This design was run with a modified .lib file in place of the original IHP SG13G2 PDK's. Gate delays, capacitances and power were changed (see the excerpt below), so these are not the results of the original IHP SG13G2. The PDK's .lef, .gds and wire RC files are unchanged.

==> config.mk <==
export PLATFORM = ihp-sg13g2
export DESIGN_NAME = mc_controller_flat
export DESIGN_NICKNAME = d
export VERILOG_FILES = /design/src/rtl/mc_controller_if.sv /design/src/rtl/mc_controller.sv /design/src/flat_wrapper.sv
export SDC_FILE = /design/constraint.sdc
export NUM_CORES = 1
export LEC_CHECK = 0
export ABC_AREA = 1
export BUFFER_PORTS_ARGS = -buffer_cell sg13g2_buf_2
export CAP_MARGIN = 20
export CORE_MARGIN = 20
export CORE_UTILIZATION = 31
export DETAILED_ROUTE_END_ITERATION = 6
export GPL_TIMING_DRIVEN = 0
export LIB_FILES = /design/modified/sg13g2_stdcell_typ_1p20V_25C.lib
export PLACE_DENSITY = 0.54
export SYNTH_ARGS = -nofsm -noshare
export SYNTH_HDL_FRONTEND = slang
export SYNTH_SLANG_ARGS = --single-unit
==> constraint.sdc <==
create_clock -name clk -period 2.6 [get_ports clk]
set_input_delay 0.13 -clock clk [delete_from_list [all_inputs] [get_ports clk]]
set_output_delay 0.13 -clock clk [all_outputs]
set_load 0.01 [all_outputs]
==> src/rtl/mc_controller_if.sv <==
// Control bus between the multicycle MIPS controller and its datapath.
// The controller is the master: it reads IR fields and the Zero flag and drives every mux and enable.
interface mc_controller_if #(
    parameter int SW_W = 4
);
    logic [5:0]      opcode;
    logic [5:0]      funct;
    logic            zero;
    logic            pc_en;
    logic            i_or_d;
    logic            mem_read;
    logic            mem_write;
    logic            ir_write;
    logic            reg_write;
    logic [1:0]      reg_dst;
    logic [1:0]      mem_to_reg;
    logic            alu_src_a;
    logic [1:0]      alu_src_b;
    logic [2:0]      alu_op;
    logic [1:0]      pc_src;
    logic            retire;
    logic [SW_W-1:0] state;

    modport master (
        input  opcode, funct, zero,
        output pc_en, i_or_d, mem_read, mem_write, ir_write, reg_write,
               reg_dst, mem_to_reg, alu_src_a, alu_src_b, alu_op, pc_src,
               retire, state
    );

    modport slave (
        output opcode, funct, zero,
        input  pc_en, i_or_d, mem_read, mem_write, ir_write, reg_write,
               reg_dst, mem_to_reg, alu_src_a, alu_src_b, alu_op, pc_src,
               retire, state
    );
endinterface

==> src/rtl/mc_controller.sv <==
// Main control FSM of the multicycle MIPS datapath: one state per datapath step,
// Moore outputs registered from the next state, with a few input-dependent overrides.
module mc_controller #(
    parameter int SW_W = 4
) (
    input  logic              clk,
    input  logic              rst,
    mc_controller_if.master   bus
);
    typedef enum logic [SW_W-1:0] {
        S_FETCH, S_DECODE, S_MEMADR, S_MEMRD, S_MEMWB, S_MEMWR, S_REXEC,
        S_RWB, S_BEQ, S_IEXEC, S_IWB, S_JUMP, S_JAL, S_JR
    } state_t;

    typedef struct packed {
        logic       pc_en;
        logic       i_or_d;
        logic       mem_read;
        logic       mem_write;
        logic       ir_write;
        logic       reg_write;
        logic [1:0] reg_dst;
        logic [1:0] mem_to_reg;
        logic       alu_src_a;
        logic [1:0] alu_src_b;
        logic [2:0] alu_op;
        logic [1:0] pc_src;
        logic       retire;
    } ctrl_t;

    localparam logic [5:0] OP_RTYPE = 6'b000000;
    localparam logic [5:0] OP_J     = 6'b000010;
    localparam logic [5:0] OP_JAL   = 6'b000011;
    localparam logic [5:0] OP_BEQ   = 6'b000100;
    localparam logic [5:0] OP_ADDI  = 6'b001000;
    localparam logic [5:0] OP_SLTI  = 6'b001010;
    localparam logic [5:0] OP_LW    = 6'b100011;
    localparam logic [5:0] OP_SW    = 6'b101011;
    localparam logic [5:0] FN_JR    = 6'b001000;

    state_t state_q, state_d;
    ctrl_t  ctrl_q;

    function automatic logic known_op(input logic [5:0] op);
        return (op == OP_RTYPE) || (op == OP_J) || (op == OP_JAL) || (op == OP_BEQ) ||
               (op == OP_ADDI) || (op == OP_SLTI) || (op == OP_LW) || (op == OP_SW);
    endfunction

    function automatic logic [2:0] funct_alu(input logic [5:0] fn);
        case (fn)
            6'b100010: return 3'b001;
            6'b100100: return 3'b010;
            6'b100101: return 3'b011;
            6'b101010: return 3'b100;
            default:   return 3'b000;
        endcase
    endfunction

    // Opcode-only dependence here is safe: it is consulted on entry to IEXEC, after IR is loaded.
    function automatic ctrl_t decode(input state_t s, input logic [5:0] op);
        ctrl_t c;
        c = '0;
        case (s)
            S_FETCH:  begin c.mem_read = 1'b1; c.ir_write = 1'b1; c.alu_src_b = 2'b01; c.pc_en = 1'b1; end
            S_DECODE: c.alu_src_b = 2'b11;
            S_MEMADR: begin c.alu_src_a = 1'b1; c.alu_src_b = 2'b10; end
            S_MEMRD:  begin c.mem_read = 1'b1; c.i_or_d = 1'b1; end
            S_MEMWB:  begin c.reg_write = 1'b1; c.mem_to_reg = 2'b01; c.retire = 1'b1; end
            S_MEMWR:  begin c.mem_write = 1'b1; c.i_or_d = 1'b1; c.retire = 1'b1; end
            S_REXEC:  c.alu_src_a = 1'b1;
            S_RWB:    begin c.reg_write = 1'b1; c.reg_dst = 2'b01; c.retire = 1'b1; end
            S_BEQ:    begin c.alu_src_a = 1'b1; c.alu_op = 3'b001; c.pc_src = 2'b01; c.retire = 1'b1; end
            S_IEXEC:  begin
                c.alu_src_a = 1'b1;
                c.alu_src_b = 2'b10;
                c.alu_op    = (op == OP_SLTI) ? 3'b100 : 3'b000;
            end
            S_IWB:    begin c.reg_write = 1'b1; c.retire = 1'b1; end
            S_JUMP:   begin c.pc_src = 2'b10; c.pc_en = 1'b1; c.retire = 1'b1; end
            S_JAL:    begin
                c.pc_src = 2'b10; c.pc_en = 1'b1; c.reg_write = 1'b1;
                c.reg_dst = 2'b10; c.mem_to_reg = 2'b10; c.retire = 1'b1;
            end
            S_JR:     begin c.pc_src = 2'b11; c.pc_en = 1'b1; c.retire = 1'b1; end
            default:  c = '0;
        endcase
        return c;
    endfunction

    always_comb begin
        state_d = S_FETCH;
        case (state_q)
            S_FETCH:  state_d = S_DECODE;
            S_DECODE: begin
                case (bus.opcode)
                    OP_LW, OP_SW:     state_d = S_MEMADR;
                    OP_RTYPE:         state_d = (bus.funct == FN_JR) ? S_JR : S_REXEC;
                    OP_BEQ:           state_d = S_BEQ;
                    OP_ADDI, OP_SLTI: state_d = S_IEXEC;
                    OP_J:             state_d = S_JUMP;
                    OP_JAL:           state_d = S_JAL;
                    default:          state_d = S_FETCH;
                endcase
            end
            S_MEMADR: state_d = (bus.opcode == OP_LW) ? S_MEMRD : S_MEMWR;
            S_MEMRD:  state_d = S_MEMWB;
            S_REXEC:  state_d = S_RWB;
            S_IEXEC:  state_d = S_IWB;
            default:  state_d = S_FETCH;
        endcase
    end

    always_ff @(posedge clk or posedge rst) begin
        if (rst) begin
            state_q <= S_FETCH;
            ctrl_q  <= decode(S_FETCH, 6'b000000);
        end else begin
            state_q <= state_d;
            ctrl_q  <= decode(state_d, bus.opcode);
        end
    end

    // IR changes on the FETCH->DECODE edge, so anything depending on the new IR or Zero stays combinational.
    assign bus.pc_en      = ~rst & ((state_q == S_BEQ) ? bus.zero : ctrl_q.pc_en);
    assign bus.alu_op     = (state_q == S_REXEC) ? funct_alu(bus.funct) : ctrl_q.alu_op;
    assign bus.retire     = ~rst & (ctrl_q.retire | ((state_q == S_DECODE) & ~known_op(bus.opcode)));
    assign bus.ir_write   = ~rst & ctrl_q.ir_write;
    assign bus.mem_write  = ~rst & ctrl_q.mem_write;
    assign bus.reg_write  = ~rst & ctrl_q.reg_write;
    assign bus.i_or_d     = ctrl_q.i_or_d;
    assign bus.mem_read   = ctrl_q.mem_read;
    assign bus.reg_dst    = ctrl_q.reg_dst;
    assign bus.mem_to_reg = ctrl_q.mem_to_reg;
    assign bus.alu_src_a  = ctrl_q.alu_src_a;
    assign bus.alu_src_b  = ctrl_q.alu_src_b;
    assign bus.pc_src     = ctrl_q.pc_src;
    assign bus.state      = state_q;
endmodule

==> src/flat_wrapper.sv <==
// flat-port wrapper written by rule: the top's interface ports become plain ports
module mc_controller_flat 
#(
    parameter int SW_W = 4
)
  (clk, rst, bus_opcode, bus_funct, bus_zero, bus_pc_en, bus_i_or_d, bus_mem_read, bus_mem_write, bus_ir_write, bus_reg_write, bus_reg_dst, bus_mem_to_reg, bus_alu_src_a, bus_alu_src_b, bus_alu_op, bus_pc_src, bus_retire, bus_state);
  mc_controller_if #(.SW_W(SW_W)) bus_i ();
  input  logic clk;
  input  logic rst;
  input wire logic [$bits(bus_i.opcode)-1:0] bus_opcode;
  input wire logic [$bits(bus_i.funct)-1:0] bus_funct;
  input wire logic [$bits(bus_i.zero)-1:0] bus_zero;
  output wire logic [$bits(bus_i.pc_en)-1:0] bus_pc_en;
  output wire logic [$bits(bus_i.i_or_d)-1:0] bus_i_or_d;
  output wire logic [$bits(bus_i.mem_read)-1:0] bus_mem_read;
  output wire logic [$bits(bus_i.mem_write)-1:0] bus_mem_write;
  output wire logic [$bits(bus_i.ir_write)-1:0] bus_ir_write;
  output wire logic [$bits(bus_i.reg_write)-1:0] bus_reg_write;
  output wire logic [$bits(bus_i.reg_dst)-1:0] bus_reg_dst;
  output wire logic [$bits(bus_i.mem_to_reg)-1:0] bus_mem_to_reg;
  output wire logic [$bits(bus_i.alu_src_a)-1:0] bus_alu_src_a;
  output wire logic [$bits(bus_i.alu_src_b)-1:0] bus_alu_src_b;
  output wire logic [$bits(bus_i.alu_op)-1:0] bus_alu_op;
  output wire logic [$bits(bus_i.pc_src)-1:0] bus_pc_src;
  output wire logic [$bits(bus_i.retire)-1:0] bus_retire;
  output wire logic [$bits(bus_i.state)-1:0] bus_state;
  assign bus_i.opcode = bus_opcode;
  assign bus_i.funct = bus_funct;
  assign bus_i.zero = bus_zero;
  assign bus_pc_en = bus_i.pc_en;
  assign bus_i_or_d = bus_i.i_or_d;
  assign bus_mem_read = bus_i.mem_read;
  assign bus_mem_write = bus_i.mem_write;
  assign bus_ir_write = bus_i.ir_write;
  assign bus_reg_write = bus_i.reg_write;
  assign bus_reg_dst = bus_i.reg_dst;
  assign bus_mem_to_reg = bus_i.mem_to_reg;
  assign bus_alu_src_a = bus_i.alu_src_a;
  assign bus_alu_src_b = bus_i.alu_src_b;
  assign bus_alu_op = bus_i.alu_op;
  assign bus_pc_src = bus_i.pc_src;
  assign bus_retire = bus_i.retire;
  assign bus_state = bus_i.state;
  mc_controller #(.SW_W(SW_W)) u_core (.clk(clk), .rst(rst), .bus(bus_i));
endmodule
==> ihp-sg13g2_excerpts/config.mk <==
# Some lines of ihp-sg13g2/config.mk
# A value set with ?= is a default, which the design's own settings replace.
export DONT_USE_CELLS += \
sg13g2_lgcp_1 \
sg13g2_sighold \
sg13g2_slgcp_1 \
sg13g2_dfrbp_2
export IO_PLACER_V ?= Metal2
export IO_PLACER_H ?= Metal3
export CORE_MARGIN ?= 17.5
export PLACE_DENSITY ?= 0.65
export MIN_ROUTING_LAYER    ?= Metal2
export MAX_ROUTING_LAYER    ?= Metal5
==> ihp-sg13g2_excerpts/tech.lef <==
# Some lines of ihp-sg13g2/lef/sg13g2_tech.lef
LAYER Metal1
  TYPE ROUTING ;
  DIRECTION HORIZONTAL ;
  PITCH 0.42 ;
  WIDTH 0.16 ;
END Metal1
LAYER Metal2
  TYPE ROUTING ;
  DIRECTION VERTICAL ;
  PITCH 0.48 ;
  WIDTH 0.20 ;
END Metal2
LAYER Metal3
  TYPE ROUTING ;
  DIRECTION HORIZONTAL ;
  PITCH 0.42 ;
  WIDTH 0.20 ;
END Metal3
LAYER Metal4
  TYPE ROUTING ;
  DIRECTION VERTICAL ;
  PITCH 0.48 ;
  WIDTH 0.20 ;
END Metal4
LAYER Metal5
  TYPE ROUTING ;
  DIRECTION HORIZONTAL ;
  PITCH 0.42 ;
  WIDTH 0.20 ;
END Metal5
# Some lines of ihp-sg13g2/lef/sg13g2_stdcell.lef
SITE CoreSite
  CLASS CORE ;
  SIZE 0.48 BY 3.78 ;
END CoreSite
==> ihp-sg13g2_excerpts/setRC.tcl <==
# Some lines of ihp-sg13g2/setRC.tcl
# Resistance in kohm and capacitance in pF, per um of wire. Final timing uses extracted values instead.
set_layer_rc -layer Metal2 -resistance 2.53519E-03 -capacitance 1.69121E-04
set_layer_rc -layer Metal3 -resistance 1.54329E-03 -capacitance 1.82832E-04
set_layer_rc -layer Metal4 -resistance 6.31424E-04 -capacitance 1.66454E-04
set_layer_rc -layer Metal5 -resistance 6.84051E-04 -capacitance 8.57431E-05
set_wire_rc -signal -resistance 2.07259E-03 -capacitance 1.73072E-04
set_wire_rc -clock -resistance 2.48603E-03 -capacitance 1.44812E-04
==> ihp-sg13g2_excerpts/modified/cells.lib <==
/* Modified .lib (not the original IHP SG13G2 values) */
/* An excerpt, not the whole library; the values are the modified ones that the flow read. It holds,
   for a selection of cell families, the type with the most total area after synthesis (run 1). It
   also covers part of the worst setup path after synthesis (run 1). Delay tables are given for some
   arcs of that path, cut to the rows and columns near its slews and loads. The other tables are
   samples, cut to their first index points. Everything else is left out. */
/* /design/modified/sg13g2_stdcell_typ_1p20V_25C.lib (modified) */
library (sg13g2_stdcell_typ_1p20V_25C) {
  delay_model : table_lookup;
  capacitive_load_unit (1,pf);
  leakage_power_unit : "1pW";
  time_unit : "1ns";
  voltage_unit : "1V";
  input_threshold_pct_fall : 50;
  input_threshold_pct_rise : 50;
  nom_voltage : 1.2;
  output_threshold_pct_fall : 50;
  output_threshold_pct_rise : 50;
  slew_lower_threshold_pct_fall : 20;
  slew_lower_threshold_pct_rise : 20;
  slew_upper_threshold_pct_fall : 80;
  slew_upper_threshold_pct_rise : 80;
  power_lut_template (POWER_7x7ds1) {
    variable_1 : input_transition_time;
    variable_2 : total_output_net_capacitance;
  }
  lu_table_template (TIMING_DELAY_7x7ds1) {
    variable_1 : input_net_transition;
    variable_2 : total_output_net_capacitance;
  }
  power_lut_template (passive_POWER_7x1ds1) {
    variable_1 : input_transition_time;
  }
  cell (sg13g2_a21o_1) {
    area : 12.7008;
    cell_leakage_power : 56.9866;
    pin (X) {
      direction : "output";
      function : "((A1*A2)+B1)";
      timing () {
        related_pin : "A1";
        timing_sense : positive_unate;
        timing_type : combinational;
        cell_rise (TIMING_DELAY_7x7ds1) {
          index_1 ("0.0186, 0.0966");
          index_2 ("0.001, 0.0234, 0.039");
          values ( \
            "0.130845, 0.245365, 0.316666", \
            "0.188962, 0.303684, 0.374951" \
          );
        }
      }
    }
    pin (A1) {
      direction : "input";
      capacitance : 0.00353285;
    }
    pin (A2) {
      direction : "input";
      capacitance : 0.00364954;
    }
    pin (B1) {
      direction : "input";
      capacitance : 0.00342112;
    }
  }
  cell (sg13g2_buf_1) {
    area : 7.2576;
    cell_leakage_power : 84.9441;
    pin (X) {
      direction : "output";
      function : "A";
      timing () {
        related_pin : "A";
        timing_sense : positive_unate;
        timing_type : combinational;
        cell_rise (TIMING_DELAY_7x7ds1) {
          index_1 ("0.0186, 0.0966");
          index_2 ("0.001, 0.0234, 0.039");
          values ( \
            "0.0839945, 0.194882, 0.268526", \
            "0.140227, 0.252195, 0.325959" \
          );
        }
      }
    }
    pin (A) {
      direction : "input";
      capacitance : 0.00291977;
    }
  }
  cell (sg13g2_dfrbpq_1) {
    area : 48.9888;
    cell_leakage_power : 296.099;
    pin (Q) {
      direction : "output";
      function : "IQ";
      timing () {
        related_pin : "CLK";
        timing_sense : non_unate;
        timing_type : rising_edge;
        cell_rise (TIMING_DELAY_7x7ds1) {
          index_1 ("0.0186, 0.0966");
          index_2 ("0.001, 0.0234, 0.039");
          values ( \
            "0.304808, 0.432034, 0.5165", \
            "0.378072, 0.506419, 0.591111" \
          );
        }
      }
    }
    pin (CLK) {
      direction : "input";
      capacitance : 0.00288047;
      internal_power () {
        rise_power (passive_POWER_7x1ds1) {
          index_1 ("0.0186, 0.0966, 0.174");
          values ( \
            "0.0146922, 0.0141785, 0.0142136" \
          );
        }
      }
    }
    pin (D) {
      direction : "input";
      capacitance : 0.0014764;
    }
    pin (RESET_B) {
      direction : "input";
      capacitance : 0.00529013;
    }
    ff (IQ,IQN) {
      clear : "RESET_B'";
      clocked_on : "CLK";
      next_state : "D";
    }
  }
  cell (sg13g2_inv_1) {
    area : 5.4432;
    cell_leakage_power : 37.8019;
    pin (Y) {
      direction : "output";
      function : "!(A)";
    }
    pin (A) {
      direction : "input";
      capacitance : 0.00260938;
    }
  }
  cell (sg13g2_inv_4) {
    area : 10.8864;
    pin (Y) {
      direction : "output";
      function : "!(A)";
      timing () {
        related_pin : "A";
        timing_sense : negative_unate;
        timing_type : combinational;
        cell_fall (TIMING_DELAY_7x7ds1) {
          index_1 ("0.174, 0.3294");
          index_2 ("0.001, 0.0936, 0.156");
          values ( \
            "0.0579042, 0.219859, 0.284732", \
            "0.0722895, 0.29356, 0.37711" \
          );
        }
      }
    }
    pin (A) {
      direction : "input";
      capacitance : 0.0102112;
    }
  }
  cell (sg13g2_nand2_1) {
    area : 7.2576;
    cell_leakage_power : 31.6858;
    pin (Y) {
      direction : "output";
      function : "!(A*B)";
      timing () {
        related_pin : "A";
        timing_sense : negative_unate;
        timing_type : combinational;
        cell_rise (TIMING_DELAY_7x7ds1) {
          index_1 ("0.0186, 0.0966");
          index_2 ("0.001, 0.0234");
          values ( \
            "0.0352129, 0.134633", \
            "0.0677437, 0.200745" \
          );
        }
      }
      internal_power () {
        related_pin : "B";
        rise_power (POWER_7x7ds1) {
          index_1 ("0.0186, 0.0966, 0.174");
          index_2 ("0.001, 0.0234");
          values ( \
            "0.00210997, 0.00226955", \
            "0.00194495, 0.00212231", \
            "0.00207079, 0.0020556" \
          );
        }
      }
    }
    pin (A) {
      direction : "input";
      capacitance : 0.00242418;
    }
    pin (B) {
      direction : "input";
      capacitance : 0.00250162;
    }
  }
  cell (sg13g2_nand2_2) {
    area : 10.8864;
    pin (Y) {
      direction : "output";
      function : "!(A*B)";
      timing () {
        related_pin : "B";
        timing_sense : negative_unate;
        timing_type : combinational;
        cell_rise (TIMING_DELAY_7x7ds1) {
          index_1 ("0.174, 0.3294");
          index_2 ("0.001, 0.0468");
          values ( \
            "0.0948591, 0.260471", \
            "0.120373, 0.344581" \
          );
        }
      }
    }
    pin (A) {
      direction : "input";
      capacitance : 0.00469696;
    }
    pin (B) {
      direction : "input";
      capacitance : 0.00479903;
    }
  }
  cell (sg13g2_nor2_1) {
    area : 7.2576;
    cell_leakage_power : 33.9986;
    pin (Y) {
      direction : "output";
      function : "!(A+B)";
      timing () {
        related_pin : "B";
        timing_sense : negative_unate;
        timing_type : combinational;
        cell_fall (TIMING_DELAY_7x7ds1) {
          index_1 ("0.0966, 0.174");
          index_2 ("0.001, 0.0234, 0.039");
          values ( \
            "0.0466522, 0.129363, 0.169766", \
            "0.0589071, 0.16649, 0.214043" \
          );
        }
      }
      internal_power () {
        related_pin : "B";
        rise_power (POWER_7x7ds1) {
          index_1 ("0.0186, 0.0966, 0.174");
          index_2 ("0.001, 0.0234");
          values ( \
            "0.00384318, 0.00456201", \
            "0.00369966, 0.00412622", \
            "0.00396478, 0.00408816" \
          );
        }
      }
    }
    pin (A) {
      direction : "input";
      capacitance : 0.00282783;
    }
    pin (B) {
      direction : "input";
      capacitance : 0.00271473;
    }
  }
  cell (sg13g2_nor2_2) {
    area : 10.8864;
    pin (Y) {
      direction : "output";
      function : "!(A+B)";
      timing () {
        related_pin : "B";
        timing_sense : negative_unate;
        timing_type : combinational;
        cell_rise (TIMING_DELAY_7x7ds1) {
          index_1 ("0.0186, 0.0966");
          index_2 ("0.001, 0.0234, 0.039");
          values ( \
            "0.0335458, 0.107263, 0.156573", \
            "0.0557117, 0.143901, 0.194319" \
          );
        }
      }
    }
    pin (A) {
      direction : "input";
      capacitance : 0.00539709;
    }
    pin (B) {
      direction : "input";
      capacitance : 0.00521202;
    }
  }
  cell (sg13g2_nor4_1) {
    area : 10.8864;
    pin (Y) {
      direction : "output";
      function : "!(A+B+C+D)";
      timing () {
        related_pin : "C";
        timing_sense : negative_unate;
        timing_type : combinational;
        cell_rise (TIMING_DELAY_7x7ds1) {
          index_1 ("0.0186, 0.0966, 0.174");
          index_2 ("0.001, 0.0234");
          values ( \
            "0.105442, 0.393712", \
            "0.131291, 0.421618", \
            "0.149631, 0.448057" \
          );
        }
      }
    }
    pin (A) {
      direction : "input";
      capacitance : 0.00277768;
    }
    pin (B) {
      direction : "input";
      capacitance : 0.00279279;
    }
    pin (C) {
      direction : "input";
      capacitance : 0.00276427;
    }
    pin (D) {
      direction : "input";
      capacitance : 0.00263431;
    }
  }
  cell (sg13g2_o21ai_1) {
    area : 9.072;
    cell_leakage_power : 49.3896;
    pin (Y) {
      direction : "output";
      function : "!((A1+A2)*B1)";
      timing () {
        related_pin : "A1";
        timing_sense : negative_unate;
        timing_type : combinational;
        cell_rise (TIMING_DELAY_7x7ds1) {
          index_1 ("0.0186, 0.0966, 0.174");
          index_2 ("0.001, 0.0234, 0.039");
          values ( \
            "0.0735256, 0.24599, 0.364082", \
            "0.104883, 0.281635, 0.400039", \
            "0.125272, 0.312142, 0.430979" \
          );
        }
      }
    }
    pin (A1) {
      direction : "input";
      capacitance : 0.00354013;
    }
    pin (A2) {
      direction : "input";
      capacitance : 0.00350763;
    }
    pin (B1) {
      direction : "input";
      capacitance : 0.00337011;
    }
  }
}
(results with the modified .lib)
# ---- Yosys cells after proc, flatten, opt, wreduce, memory -nomap -nowiden
# Cells that the tools add are included.
dict set report word_totals {
  regBits 23
  in_bits 15
  output_inout_bits 23
}
dict set report classes {
  eq_ne 31
  mux 21
  bitwise_logic 9
  n_reduce_logical 20
}
# operator count
set op_table {}
lappend op_table {{$pmux 4 s6} 2}
lappend op_table {{$eq 6x6->1 const B} 6}
lappend op_table {{$eq 4x4->1 const B} 8}
lappend op_table {{$eq 4x3->1 const B} 5}
lappend op_table {{$eq 6x4->1 const B} 3}
lappend op_table {{$eq 4x2->1 const B} 4}
lappend op_table {{$eq 6x2->1 const B} 2}
lappend op_table {{$pmux 2 s3} 2}
lappend op_table {{$pmux 3 s4} 1}
lappend op_table {{$reduce_or 2->1} 6}
lappend op_table {{$reduce_or 4->1} 3}
lappend op_table {{$mux 1} 9}
lappend op_table {{$mux 3} 3}
lappend op_table {{$eq 4x1->1 const B} 2}
lappend op_table {{$logic_not 4->1} 2}
lappend op_table {{$pmux 2 s2} 2}
lappend op_table {{$reduce_or 8->1} 1}
lappend op_table {{$logic_or 1x1->1} 7}
lappend op_table {{$and 1x1->1} 6}
lappend op_table {{$eq 6x3->1 const B} 1}
lappend op_table {{$logic_not 6->1} 1}
lappend op_table {{$pmux 3 s2} 1}
lappend op_table {{$mux 4} 1}
lappend op_table {{$not 1->1} 2}
lappend op_table {{$or 1x1->1} 1}

# ---- Longest topological paths before layout
# Gate-level depths: netlist (run 1).
dict set report logic_depth {
  word_depth 12
  mapped_depth 12
  depth_no_buf 12
}

# ---- Worst setup path after synthesis (run 1)
# Ideal clock, no wire load.
dict set report synth_path {
  kind {register to register}
  from {register u_core.state_q[1] (netlist: u_core.bus.state[1])}
  to {register u_core.ctrl_q (netlist bit u_core.bus.alu_src_b[1])}
  setup_ps 251
  t_arrival_ps 1384
  required_ps 2349
  setup_slack_ps 964
  path_stages_with_launch 10
  path_buffers 0
  synth_period_minus_slack_ps 1636
  cell_sequence {dfrbpq_1 -> inv_4 -> nor2_2 -> nand3_1 -> nand2_2 -> nor2_1 -> nor2b_2 -> nor4_1 -> nor2_1 -> nand2_1}
}
dict set report synth_via {
  elab_chain_len 5
}
# element line
set synth_rtl {}
lappend synth_rtl {{from (decl)} mc_controller.sv:41} ;# state_t state_q, state_d;
lappend synth_rtl {{from (signal assigned)} mc_controller.sv:118} ;# state_q <= state_d;
lappend synth_rtl {{$eq 4x4->1, or another cell as far along} mc_controller.sv:92} ;# case (state_q)
lappend synth_rtl {{$pmux 4 s6 *} mc_controller.sv:92}
lappend synth_rtl {{$eq 4x2->1 or $eq 4x4->1 (tied branches)} mc_controller.sv:63} ;# case (s)
lappend synth_rtl {{$reduce_or 2->1 (no line)} --}
lappend synth_rtl {{$pmux 2 s3 *} mc_controller.sv:63}
lappend synth_rtl {{to (signal assigned)} mc_controller.sv:116} ;# ctrl_q <= decode(S_FETCH, 6'b000000);
lappend synth_rtl {{to (signal assigned)} mc_controller.sv:119} ;# ctrl_q <= decode(state_d, bus.opcode);
lappend synth_rtl {{to (decl)} mc_controller.sv:42} ;# ctrl_t ctrl_q;
# Mark *: on every way between the ends. The rest lies on a longest branch, timed or not.

# ---- Worst setup path in the final report (run 1)
dict set report layout_path {
  from {register u_core.state_q[1] (netlist: u_core.bus.state[1])}
  to {output bus_alu_op[0]}
}
dict set report layout_via {
  elab_chain_len 2
}
# element line
set layout_rtl {}
lappend layout_rtl {{$eq 4x3->1} mc_controller.sv:125} ;# assign bus.alu_op = (state_q == S_REXEC) ? funct_alu(bus.funct) : ctrl_q.alu_op;
lappend layout_rtl {{$mux 3} mc_controller.sv:125}
lappend layout_rtl {{to (decl)} flat_wrapper.sv:23} ;# output wire logic [$bits(bus_i.alu_op)-1:0] bus_alu_op;
# No other way between the ends.

# ---- Cells and area after synthesis (run 1), for the excerpt's cell types
# lib_cell count area_um2
set synth_cells_by_type {}
lappend synth_cells_by_type {dfrbpq_1 21 1028.8}
lappend synth_cells_by_type {nor2_1 31 225.0}
lappend synth_cells_by_type {nor2_2 12 130.6}
lappend synth_cells_by_type {nand2_1 16 116.1}
lappend synth_cells_by_type {inv_1 18 98.0}
lappend synth_cells_by_type {o21ai_1 8 72.6}
lappend synth_cells_by_type {nand2_2 6 65.3}
lappend synth_cells_by_type {buf_1 8 58.1}
lappend synth_cells_by_type {inv_4 3 32.7}
lappend synth_cells_by_type {a21o_1 1 12.7}
lappend synth_cells_by_type {nor4_1 1 10.9}
lappend synth_cells_by_type {{types not in the excerpt (10)} 39 399.1}
lappend synth_cells_by_type {{all cells} 164 2249.8}

# ---- Worst setup path after synthesis (run 1), arc by arc
# Ideal clock, no wire load.
dict set report synth_path_start {
  kind {register to register}
  launch_clk_at_ns 0.0000
}
# lib_cell arc edge_in_out input_transition_ns load_cap_pF arc_delay_ns t_out_ns
set synth_arcs {}
lappend synth_arcs {dfrbpq_1 {CLK -> Q} {rise -> rise} 0.0000 0.0260 0.4284 0.4284}
lappend synth_arcs {inv_4 {A -> Y} {rise -> fall} 0.2214 0.0079 0.0757 0.5041}
lappend synth_arcs {nor2_2 {B -> Y} {fall -> rise} 0.0583 0.0086 0.0724 0.5765}
lappend synth_arcs {nand3_1 {A -> Y} {rise -> fall} 0.0705 0.0160 0.2438 0.8203}
lappend synth_arcs {nand2_2 {B -> Y} {fall -> rise} 0.2538 0.0083 0.1393 0.9596}
lappend synth_arcs {nor2_1 {B -> Y} {rise -> fall} 0.1072 0.0024 0.0539 1.0136}
lappend synth_arcs {nor2b_2 {B_N -> Y} {fall -> fall} 0.0424 0.0265 0.1238 1.1374}
lappend synth_arcs {nor4_1 {C -> Y} {fall -> rise} 0.0644 0.0028 0.1436 1.2810}
lappend synth_arcs {nor2_1 {B -> Y} {rise -> fall} 0.1287 0.0024 0.0575 1.3385}
lappend synth_arcs {nand2_1 {A -> Y} {fall -> rise} 0.0383 0.0015 0.0457 1.3842}
dict set report synth_capture {
  t_arrival_ns 1.3842
  required_ns 2.3486
  setup_slack_ns 0.9644
}

(results with the modified .lib)
==> results of run 1 <==
-- how the worst min path moves through the flow --
| stage | endpoint | slack, ns | cells after the start |
|---|---|---|---|
| floorplan | bus_alu_op[1] | 0.30 | 1 |
| global placement | u_core.ctrl_q[5]$_DFF_PP0_ | 0.46 | 3 |
| detailed placement | u_core.ctrl_q[5]$_DFF_PP0_ | 0.47 | 3 |
| CTS | u_core.ctrl_q[5]$_DFF_PP0_ | 0.06 | 3 |
| global route | u_core.ctrl_q[5]$_DFF_PP0_ | 0.07 | 3 |
| finish | u_core.ctrl_q[5]$_DFF_PP0_ | 0.07 | 3 |
-- per-layer routing --
metal | share of wire, % | wire [µm] | global-route usage (%) | vias to the layer above
Metal5 | 0 | 0 | 0 | -
Metal3 | 45 | 1940 | 6.58 | 7
Metal4 | 0.70 | 30 | 0 | 0
Metal1 | - | - | - | 615
Metal2 | 54 | 2310 | 9.48 | 441
-- cells by family after synthesis --
kind of cell / count (synthesis) / share of synthesized area (%)
flip-flops: 21 / 45.7
buffers and inverters: 34 / 10.0
AND/OR/NAND/NOR: 98 / 39.6
AO/OA/AOI/OAI: 11 / 4.68
-- tightest hold or removal path: cells and delay by family --
kind	cells	cell delay [ns]
and+or+nand+nor	1	0.06
buffers and inverters	2	0.19
-- power by group through the flow --
stage	combinational, mW	sequential, mW	clock [mW]
after floorplan	0.241	0.763	0
after global placement	0.369	0.762	0
after detailed placement	0.368	0.762	0
after CTS	0.370	0.750	0.185
after global routing	0.400	0.753	0.199
final	0.364	0.750	0.179
-- placed cells by master (no fill, tap or decap), types with 3 or more instances in the layout --
cell | synthesis | layout
buf_1 | 8 | 14
buf_2 | 0 | 37
buf_4 | 0 | 5
dfrbpq_1 | 21 | 21
inv_1 | 18 | 18
inv_2 | 5 | 5
inv_4 | 3 | 3
nand2_1 | 16 | 16
nand2_2 | 6 | 6
nand3_1 | 6 | 6
nor2_1 | 31 | 31
nor2_2 | 12 | 12
nor2b_1 | 12 | 12
nor3_1 | 8 | 8
nor4_2 | 3 | 3
o21ai_1 | 8 | 8
-- layout make-up --
type / count / area, µm² / area share, %
Buffer: 8 / 58.1 / 2.15
Sequential cell: 21 / 1030 / 38.1
Inverter: 26 / 167 / 6.18
Clock buffer: 8 / 94.3 / 3.49
Multi-Input combinational cell: 109 / 996 / 36.9
Timing Repair Buffer: 40 / 357 / 13.2
-- metrics by stage --
step                worst slack, ns  instances  instance area (µm²)  util, %  power [mW]
finish                        0.313        212                 2700     40.1        1.29
global route                  0.110        212                 2700     40.1        1.35
CTS                           0.251        212                 2700     40.1        1.31
detailed placement            0.672        204                 2610     38.7        1.13
global placement              0.692        201                 2590     38.3        1.13
floorplan                     0.964        164                 2250        -        1.00
==> impl_metrics.csv, run 1 <==
group,metric,value,unit
run_status,outcome,"completed",
setup_path,cp-end-kind,"output pin",
layout,largest-register,"u_core.ctrl_q",
power_and_ir_drop,p_int,1.02,mW
setup_path,worstPathCellList,"inv_4, nor2_2, nand3_1, inv_2, nand2_2, nor4_2, nand3_1, nand3_1, buf_2",
sta,final_hold_viol_count,0,
setup_path,worstPathMaxFanout,4,
setup_path,cp.buffers_inverters,3,
grt,grt_max_degree,9,
detailed_routing,drtPass1Iterations,4,
yosys,yosys.area.top_type_share,45.7,%
yosys,synth_area_per_cell,13.7,µm²
detailed_routing,via_per_inst,5.01,
clocking,cts.clk_slew.worst_paths,0.07,ns
layout,largest_reg_flops,7,
clocking,postCtsHoldBufs,0,
setup_path,critPathMaxStageDelay,0.48,ns
clocking,clock_sinks,21,
clocking,cts_setup_buffers,0,
setup_path,arrival,2.16,ns
sta,min_period,2.29,ns
grt,grt_pass1_vias,1121,
sta,slew_headroom,83.5,%
yosys,yosysMostFrequentCell,"nor2_1",
setup_path,reg2regPathDepth,7,
sta,rsz0062_at_grt,"no",
yosys,syn_nets,179,
setup_path,path_delay_family,"simple AND/OR/NAND/NOR gates",
yosys,ys.flop_type,"dfrbpq_1",
clocking,clockBufferDepth,2,
grt,grt_pass1_wl,6.71,mm
detailed_routing,routed_wl,4.28,mm
layout,drive_above_1_share,34.4,%
setup_path,rrSetupSlack,0.67,ns
setup_path,crit_path_frequent_cell,"nand3_1",
floorplanning,io_pins,38,
clocking,htree_levels,2,
sta,finalCritPeriodShare,88.0,%
hold_path,hold_class,"input port to register",
detailed_routing,drtIter0Drc,53,
power_and_ir_drop,power_leakage,124,nW
yosys,synth_area_leader_cell,"dfrbpq_1",
yosys,yosys-top-cells-area,"dfrbpq_1 46%, nor2_1 10%, nor2_2 5.8%",
floorplanning,die_x,125,µm
power_and_ir_drop,p_clk_share,13.8,%
setup_path,crit_required,2.47,ns
layout,n_antenna_cell,0,
detailed_routing,via_count,1063,
clocking,clkLatencyLatePin,0.36,ns
clocking,cts_inserted_buffers,5,
power_and_ir_drop,switching_power,0.273,mW
setup_path,crit_end,"bus_alu_op[0]",
sta,tns,0,ns
setup_path,timing.rr.end,"u_core.ctrl_q[5]$_DFF_PP0_",
job,maxCapViolations,0,
yosys,ys_seq_area_share,45.7,%
grt,antenna_found_initial,0,
setup_path,cp-start-kind,"register",
floorplanning,coreArea,0.00674,mm²
yosys,synthesis.area,0.00225,mm²
power_and_ir_drop,vdd_drop_max,0.00267,V
power_and_ir_drop,seq_power_share,58.0,%
setup_path,slowest_stage,"dfrbpq_1",
floorplanning,die_h,125,µm
setup_path,r2r-start,"u_core.bus.state[3]$_DFF_PP0_",
setup_path,path_class,"register to output pin",
power_and_ir_drop,pwr_density_cell,479,mW/mm²
grt,track_usage,3.93,%
floorplanning,start_util,33.4,%
sta,worstMarginPinSlew,0.414,ns
placement,port_buffers,37,
clocking,cts_root_buf,"buf_4",
power_and_ir_drop,p_sw_share,21.1,%
setup_path,cp.depth,9,
yosys,netlist-cell-type-count,21,
sta,setup_violations,0,
yosys,netlist_instances,164,
yosys,synth-seq-cells,21,
sta,fin_worst_skew,0.00425,ns
placement,gp_congestion,0.512,
floorplanning,fp-row-count,21,
layout,syn2layout_area_growth,20.1,%
sta,fmax,437,MHz
hold_path,hold_path_startpoint,"bus_opcode[1]",
grt,grt_overflow,0,
sta,finalMaxSlewViolations,0,
yosys,ys_warn_count,1,
detailed_routing,drc,0,
sta,drv_fanout,0,
layout,fillers,454,
detailed_routing,wl_per_cell,20.2,µm
sta,holdWs,0.0744,ns
placement,dp.final_hpwl,3.62,mm
floorplanning,tapCellCount,0,
floorplanning,die_area,0.0157,mm²
power_and_ir_drop,comb_power_share,28.1,%
layout,nNetsFinal,226,
clocking,cts_resized,0,
detailed_routing,ant_nets,0,
clocking,cts_tree,"done",
setup_path,crit_start,"u_core.bus.state[1]$_DFF_PP0_",
yosys,synth_common_cells,"31 x nor2_1, 21 x dfrbpq_1, 18 x inv_1",
No activity file was read; power rests on OpenSTA's default activity.
==> run 2: changes to the inputs <==
--- a/config.mk
+++ b/config.mk
@@ -13,7 +13,7 @@
 export DETAILED_ROUTE_END_ITERATION = 6
 export GPL_TIMING_DRIVEN = 0
 export LIB_FILES = /design/modified/sg13g2_stdcell_typ_1p20V_25C.lib
-export PLACE_DENSITY = 0.54
+export PLACE_DENSITY = 0.56
 export SYNTH_ARGS = -nofsm -noshare
 export SYNTH_HDL_FRONTEND = slang
 export SYNTH_SLANG_ARGS = --single-unit
==> constraint.sdc (replaced) <==
create_clock -name clk -period 1.9 [get_ports clk]
set_input_delay 0.095 -clock clk [delete_from_list [all_inputs] [get_ports clk]]
set_output_delay 0.095 -clock clk [all_outputs]
set_load 0.01 [all_outputs]
(results with the modified .lib)
==> impl_metrics.csv, run 2 (synthesized netlist as in run 1, its figures left out) <==
group,metric,value,unit
layout,largest-register,"u_core.ctrl_q",
placement,dp_cells,204,
sta,min_period,2.03,ns
setup_path,r2r-start,"u_core.bus.state[3]$_DFF_PP0_",
sta,rsz0062_at_grt,"yes",
layout,drive_above_1_share,42.9,%
sta,fin_worst_skew,0.00674,ns
clocking,clockBufferDepth,2,
placement,port_buffers,37,
sta,holdWs,0.0335,ns
sta,setup_violations,10,
layout,nNetsFinal,238,
floorplanning,die_area,0.0157,mm²
placement,gp_congestion,0.518,
clocking,cts_inserted_buffers,5,
setup_path,path_class,"register to output pin",
layout,fin_area,0.00286,mm²
layout,n_antenna_cell,0,
grt,track_usage,3.93,%
layout,final_cell_mix,"40 x buf_2, 24 x nor2_1, 23 x buf_1",
floorplanning,die_h,125,µm
setup_path,crit_required,1.80,ns
floorplanning,start_util,33.4,%
job,maxCapViolations,0,
layout,fin_util,42.5,%
detailed_routing,drtIter0Drc,40,
layout,largest_reg_flops,7,
floorplanning,coreArea,0.00674,mm²
setup_path,rrSetupSlack,-0.10,ns
grt,grt_overflow,0,
sta,worstMarginPinSlew,0.404,ns
setup_path,cp-start-kind,"register",
clocking,cts_root_buf,"buf_4",
floorplanning,tapCellCount,0,
hold_path,hold_path_startpoint,"bus_opcode[1]",
sta,slew_headroom,83.9,%
detailed_routing,via_count,1084,
placement,dp.final_hpwl,3.54,mm
sta,final_hold_viol_count,0,
placement,place_area,0.00261,mm²
sta,setup_ws,-0.125,ns
clocking,postCtsHoldBufs,0,
setup_path,crit_start,"u_core.bus.state[1]$_DFF_PP0_",
sta,finalCritPeriodShare,107,%
setup_path,cp-end-kind,"output pin",
layout,finalNonFillerCells,224,
run_status,outcome,"complete, but fails checks",
clocking,clkLatencyLatePin,0.36,ns
sta,drv_fanout,0,
clocking,htree_levels,2,
detailed_routing,ant_nets,0,
sta,finalMaxSlewViolations,0,
detailed_routing,wl_per_cell,19.8,µm
sta,tns,-0.570,ns
setup_path,worstPathMaxFanout,3,
setup_path,arrival,1.93,ns
setup_path,reg2regPathDepth,9,
sta,fmax,494,MHz
detailed_routing,routed_wl,4.44,mm
detailed_routing,drc,0,
floorplanning,fp-row-count,21,
layout,syn2layout_area_growth,27.3,%
layout,layout_commonest_cell,"buf_2",
setup_path,timing.rr.end,"u_core.ctrl_q[5]$_DFF_PP0_",
grt,grt_max_degree,9,
hold_path,hold_class,"input port to register",
run_status,violations,"setup timing",
power_and_ir_drop,power_leakage,121,nW
clocking,cts.clk_slew.worst_paths,0.08,ns
detailed_routing,via_per_inst,4.84,
floorplanning,die_x,125,µm
clocking,clock_sinks,21,
power_and_ir_drop,pwr_density_cell,645,mW/mm²
hold_path,hold_path_depth,3,
floorplanning,io_pins,38,
grt,antenna_found_initial,0,
grt,grt_pass1_vias,1146,
grt,grt_pass1_wl,6.79,mm
hold_path,min_to,"u_core.ctrl_q[5]$_DFF_PP0_",
clocking,cts_tree,"done",
power_and_ir_drop,vdd_drop_max,0.00318,V
detailed_routing,drtPass1Iterations,4,
run 2: through the flow:
step                worst slack [ns]  total power, mW
global placement              0.0119             1.54
finish                        -0.125             1.85
global route                  -0.295             1.93
floorplan                      0.264             1.37
detailed placement          -0.00268             1.54
CTS                           -0.165             1.83
run 2: metal layers:
metal   vias to the layer above  global-route usage (%)  share of wire, %  wire, µm
Metal1                      635                       -                 -         -
Metal2                      443                    9.90                56      2490
Metal5                        -                       0                 0         0
Metal4                        0                       0               1.1        51
Metal3                        6                    6.28                43      1900
run 2: layout make-up:
cell class	count	area, µm²
plain buffers	8	58.1
clock buffers	8	94.3
fillers	444	3880
inverters	26	174
multi-input cells	109	1050
flip-flops and latches	21	1040
repair buffers	52	450
run 2: critical path, cell delays in order (launching register included):
cell	delay, ns
dfrbpq_2	0.43
inv_4	0.06
nor2_2	0.07
nand3_1	0.22
inv_2	0.10
nand2_2	0.12
nor4_2	0.16
nand3_1	0.15
nand3_1	0.10
buf_2	0.17
run 2: worst max path at each step:
stage / cells past startpoint / end / slack [ns]
after floorplan: 9 / u_core.bus.alu_src_b[1]$_DFF_PP0_ / 0.26
after global placement: 10 / u_core.ctrl_q[13]$_DFF_PP0_ / 0.01
after detailed placement: 7 / u_core.ctrl_q[5]$_DFF_PP0_ / -0.003
after CTS: 9 / bus_alu_op[0] / -0.16
after global routing: 10 / u_core.ctrl_q[5]$_DFF_PP0_ / -0.29
final: 9 / bus_alu_op[0] / -0.13
run 2: repair_timing:
action,in CTS,in global routing
setup endpoints to repair,8,16
pin swaps,9,9
setup buffers,10,3
gates resized for setup,11,13
run 2: power breakdown:
part	switching, mW	total, mW	internal [mW]
clock	0.101	0.247	0.145
sequential	0.0290	1.03	1.00
combinational	0.271	0.570	0.299
==> run 3: changes to the inputs <==
--- a/config.mk
+++ b/config.mk
@@ -9,11 +9,11 @@
 export BUFFER_PORTS_ARGS = -buffer_cell sg13g2_buf_2
 export CAP_MARGIN = 20
 export CORE_MARGIN = 20
-export CORE_UTILIZATION = 31
+export CORE_UTILIZATION = 47
 export DETAILED_ROUTE_END_ITERATION = 6
 export GPL_TIMING_DRIVEN = 0
 export LIB_FILES = /design/modified/sg13g2_stdcell_typ_1p20V_25C.lib
-export PLACE_DENSITY = 0.56
+export PLACE_DENSITY = 0.78
 export SYNTH_ARGS = -nofsm -noshare
 export SYNTH_HDL_FRONTEND = slang
 export SYNTH_SLANG_ARGS = --single-unit
(results with the modified .lib)
==> impl_metrics.csv, run 3 (synthesized netlist as in run 1, its figures left out) <==
group,metric,value,unit
run_status,outcome,"complete, but fails checks",
run_status,violations,"setup timing",
setup_path,crit_start,"u_core.bus.state[3]$_DFF_PP0_",
power_and_ir_drop,power,1.82,mW
layout,syn2layout_area_growth,30.8,%
detailed_routing,drtIter0Drc,90,
sta,slew_headroom,83.7,%
clocking,cts_inserted_buffers,5,
setup_path,r2r-start,"u_core.bus.state[3]$_DFF_PP0_",
power_and_ir_drop,pwr_density_cell,620,mW/mm²
sta,fmax,468,MHz
floorplanning,coreArea,0.00441,mm²
power_and_ir_drop,comb_power_share,33.7,%
grt,use_metal2,15.2,%
floorplanning,tapCellCount,0,
setup_path,rrSetupSlack,-0.24,ns
sta,min_period,2.14,ns
grt,track_usage,5.46,%
sta,finalCritPeriodShare,113,%
power_and_ir_drop,switching_power,0.420,mW
sta,drv_fanout,0,
sta,setup_ws,-0.239,ns
floorplanning,start_util,51.0,%
layout,final_cell_mix,"45 x buf_2, 31 x buf_1, 23 x nor2_1",
setup_path,cp-end-kind,"register",
sta,setup_violations,17,
floorplanning,die_h,109,µm
layout,n_antenna_cell,0,
floorplanning,die_area,0.0119,mm²
detailed_routing,via_per_inst,5.41,
sta,fin_worst_skew,0.00808,ns
grt,use_metal4,0.280,%
floorplanning,die_x,109,µm
placement,port_buffers,37,
sta,rsz0062_at_grt,"yes",
sta,final_hold_viol_count,0,
layout,largest_reg_flops,7,
grt,grt_pass1_vias,1151,
setup_path,crit_required,2.04,ns
hold_path,hold_class,"input port to register",
floorplanning,fp-row-count,17,
placement,dp_cells,204,
setup_path,crit_end,"u_core.ctrl_q[14]$_DFF_PP1_",
setup_path,timing.rr.end,"u_core.ctrl_q[14]$_DFF_PP1_",
clocking,htree_levels,2,
clocking,cts_tree,"done",
layout,nNetsFinal,248,
setup_path,reg2regPathDepth,10,
power_and_ir_drop,p_sw_share,23.0,%
placement,gp_congestion,0.560,
layout,layout_commonest_cell,"buf_2",
power_and_ir_drop,vdd_drop_max,0.00665,V
clocking,clock_sinks,21,
power_and_ir_drop,p_clk_share,10.1,%
power_and_ir_drop,seq_power_share,56.2,%
placement,dp.final_hpwl,3.74,mm
grt,grt_overflow,0,
detailed_routing,drtPass1Iterations,4,
setup_path,arrival,2.28,ns
layout,largest-register,"u_core.ctrl_q",
clocking,cts_root_buf,"buf_2",
sta,worstMarginPinSlew,0.410,ns
detailed_routing,via_count,1267,
grt,grt_use_metal3,7.41,%
clocking,cts.clk_slew.worst_paths,0.11,ns
clocking,clkLatencyLatePin,0.36,ns
setup_path,path_class,"register to register",
floorplanning,io_pins,38,
sta,finalMaxSlewViolations,0,
hold_path,hold_path_depth,4,
setup_path,cp-start-kind,"register",
grt,top_usage_layer,"Metal2",
power_and_ir_drop,power_leakage,56.2,nW
setup_path,worstPathMaxFanout,6,
detailed_routing,wl_per_cell,22.0,µm
grt,antenna_found_initial,0,
power_and_ir_drop,p_int,1.40,mW
detailed_routing,routed_wl,5.16,mm
grt,grt_max_degree,9,
detailed_routing,ant_nets,0,
clocking,clockBufferDepth,2,
detailed_routing,drc,0,
layout,drive_above_1_share,41.5,%
layout,finalNonFillerCells,234,
grt,grt_pass1_wl,7.21,mm
job,maxCapViolations,0,
sta,tns,-2.56,ns
==> run 3: cell types whose count changed in the layout (fill, tap and decap cells not counted), sizes merged <==
| cell | previous run | this run |
|---|---|---|
| dlygate4sd3 | 0 | 1 |
| buf | 68 | 77 |
==> run 3: worst min path at each step <==
| stage | startpoint | to | slack [ns] |
|---|---|---|---|
| 6_report | bus_opcode[0] | u_core.ctrl_q[5]$_DFF_PP0_ | 0.07 |
| 5_1_grt | bus_opcode[0] | u_core.ctrl_q[5]$_DFF_PP0_ | 0.08 |
| 2_1_floorplan | bus_funct[3] | bus_alu_op[1] | 0.23 |
| 4_1_cts | bus_opcode[1] | u_core.ctrl_q[5]$_DFF_PP0_ | 0.008 |
| 3_5_place_dp | bus_opcode[1] | u_core.ctrl_q[5]$_DFF_PP0_ | 0.43 |
| 3_3_place_gp | bus_opcode[1] | u_core.ctrl_q[5]$_DFF_PP0_ | 0.42 |
==> run 3: area by class of cell <==
type                            count  area [µm²]
Timing Repair Buffer               62         548
Fill cell                         224        1470
Buffer                              8        58.1
Sequential cell                    21        1040
Clock buffer                        8        67.1
Multi-Input combinational cell    109        1060
Inverter                           26         171
==> run 3: metrics by stage <==
stage | setup WS (ns) | utilization, % | hold WS (ns) | cell area [µm²]
after floorplan | 0.264 | - | 0.226 | 2250
after global placement | 0.0746 | 58.6 | 0.425 | 2590
after detailed placement | -0.00549 | 59.1 | 0.430 | 2610
after CTS | -0.280 | 63.3 | 0.00766 | 2790
after global routing | -0.410 | 66.7 | 0.0751 | 2940
final | -0.239 | 66.7 | 0.0739 | 2940
==> run 3: worst max-delay path, stage by stage (launching register included) <==
cell and delay [ns]:
dfrbpq_2 0.49, inv_4 0.07, nand3_1 0.13, buf_1 0.17, buf_2 0.17, nand2_2 0.12, nor2_2 0.08, nor2b_2 0.22
inv_4 0.09, nor4_2 0.28, inv_1 0.09
==> run 3: power by group through the flow <==
stage	Combinational, mW	Sequential, mW	Clock (mW)
6_report	0.614	1.03	0.185
5_1_grt	0.665	1.03	0.209
4_1_cts	0.550	1.02	0.187
3_5_place_dp	0.498	1.04	0
3_3_place_gp	0.488	1.04	0
2_1_floorplan	0.330	1.04	0
==> run 3: routing by layer <==
metal   vias up  wire (µm)  share of wire [%]
Metal5        -          0                  0
Metal4        0        296                5.7
Metal3       59       1870                 36
Metal2      553       2990                 58
Metal1      655          -                  -
==> run 3: timing repair <==
| item | 4_1_cts | 5_1_grt |
|---|---|---|
| hold buffers | 0 | 1 |
| gates resized for setup | 12 | 15 |
| hold endpoints to repair | 0 | 1 |
| pin swaps | 11 | 20 |
| setup buffers | 12 | 12 |
| endpoints found under the setup margin | 10 | 18 |
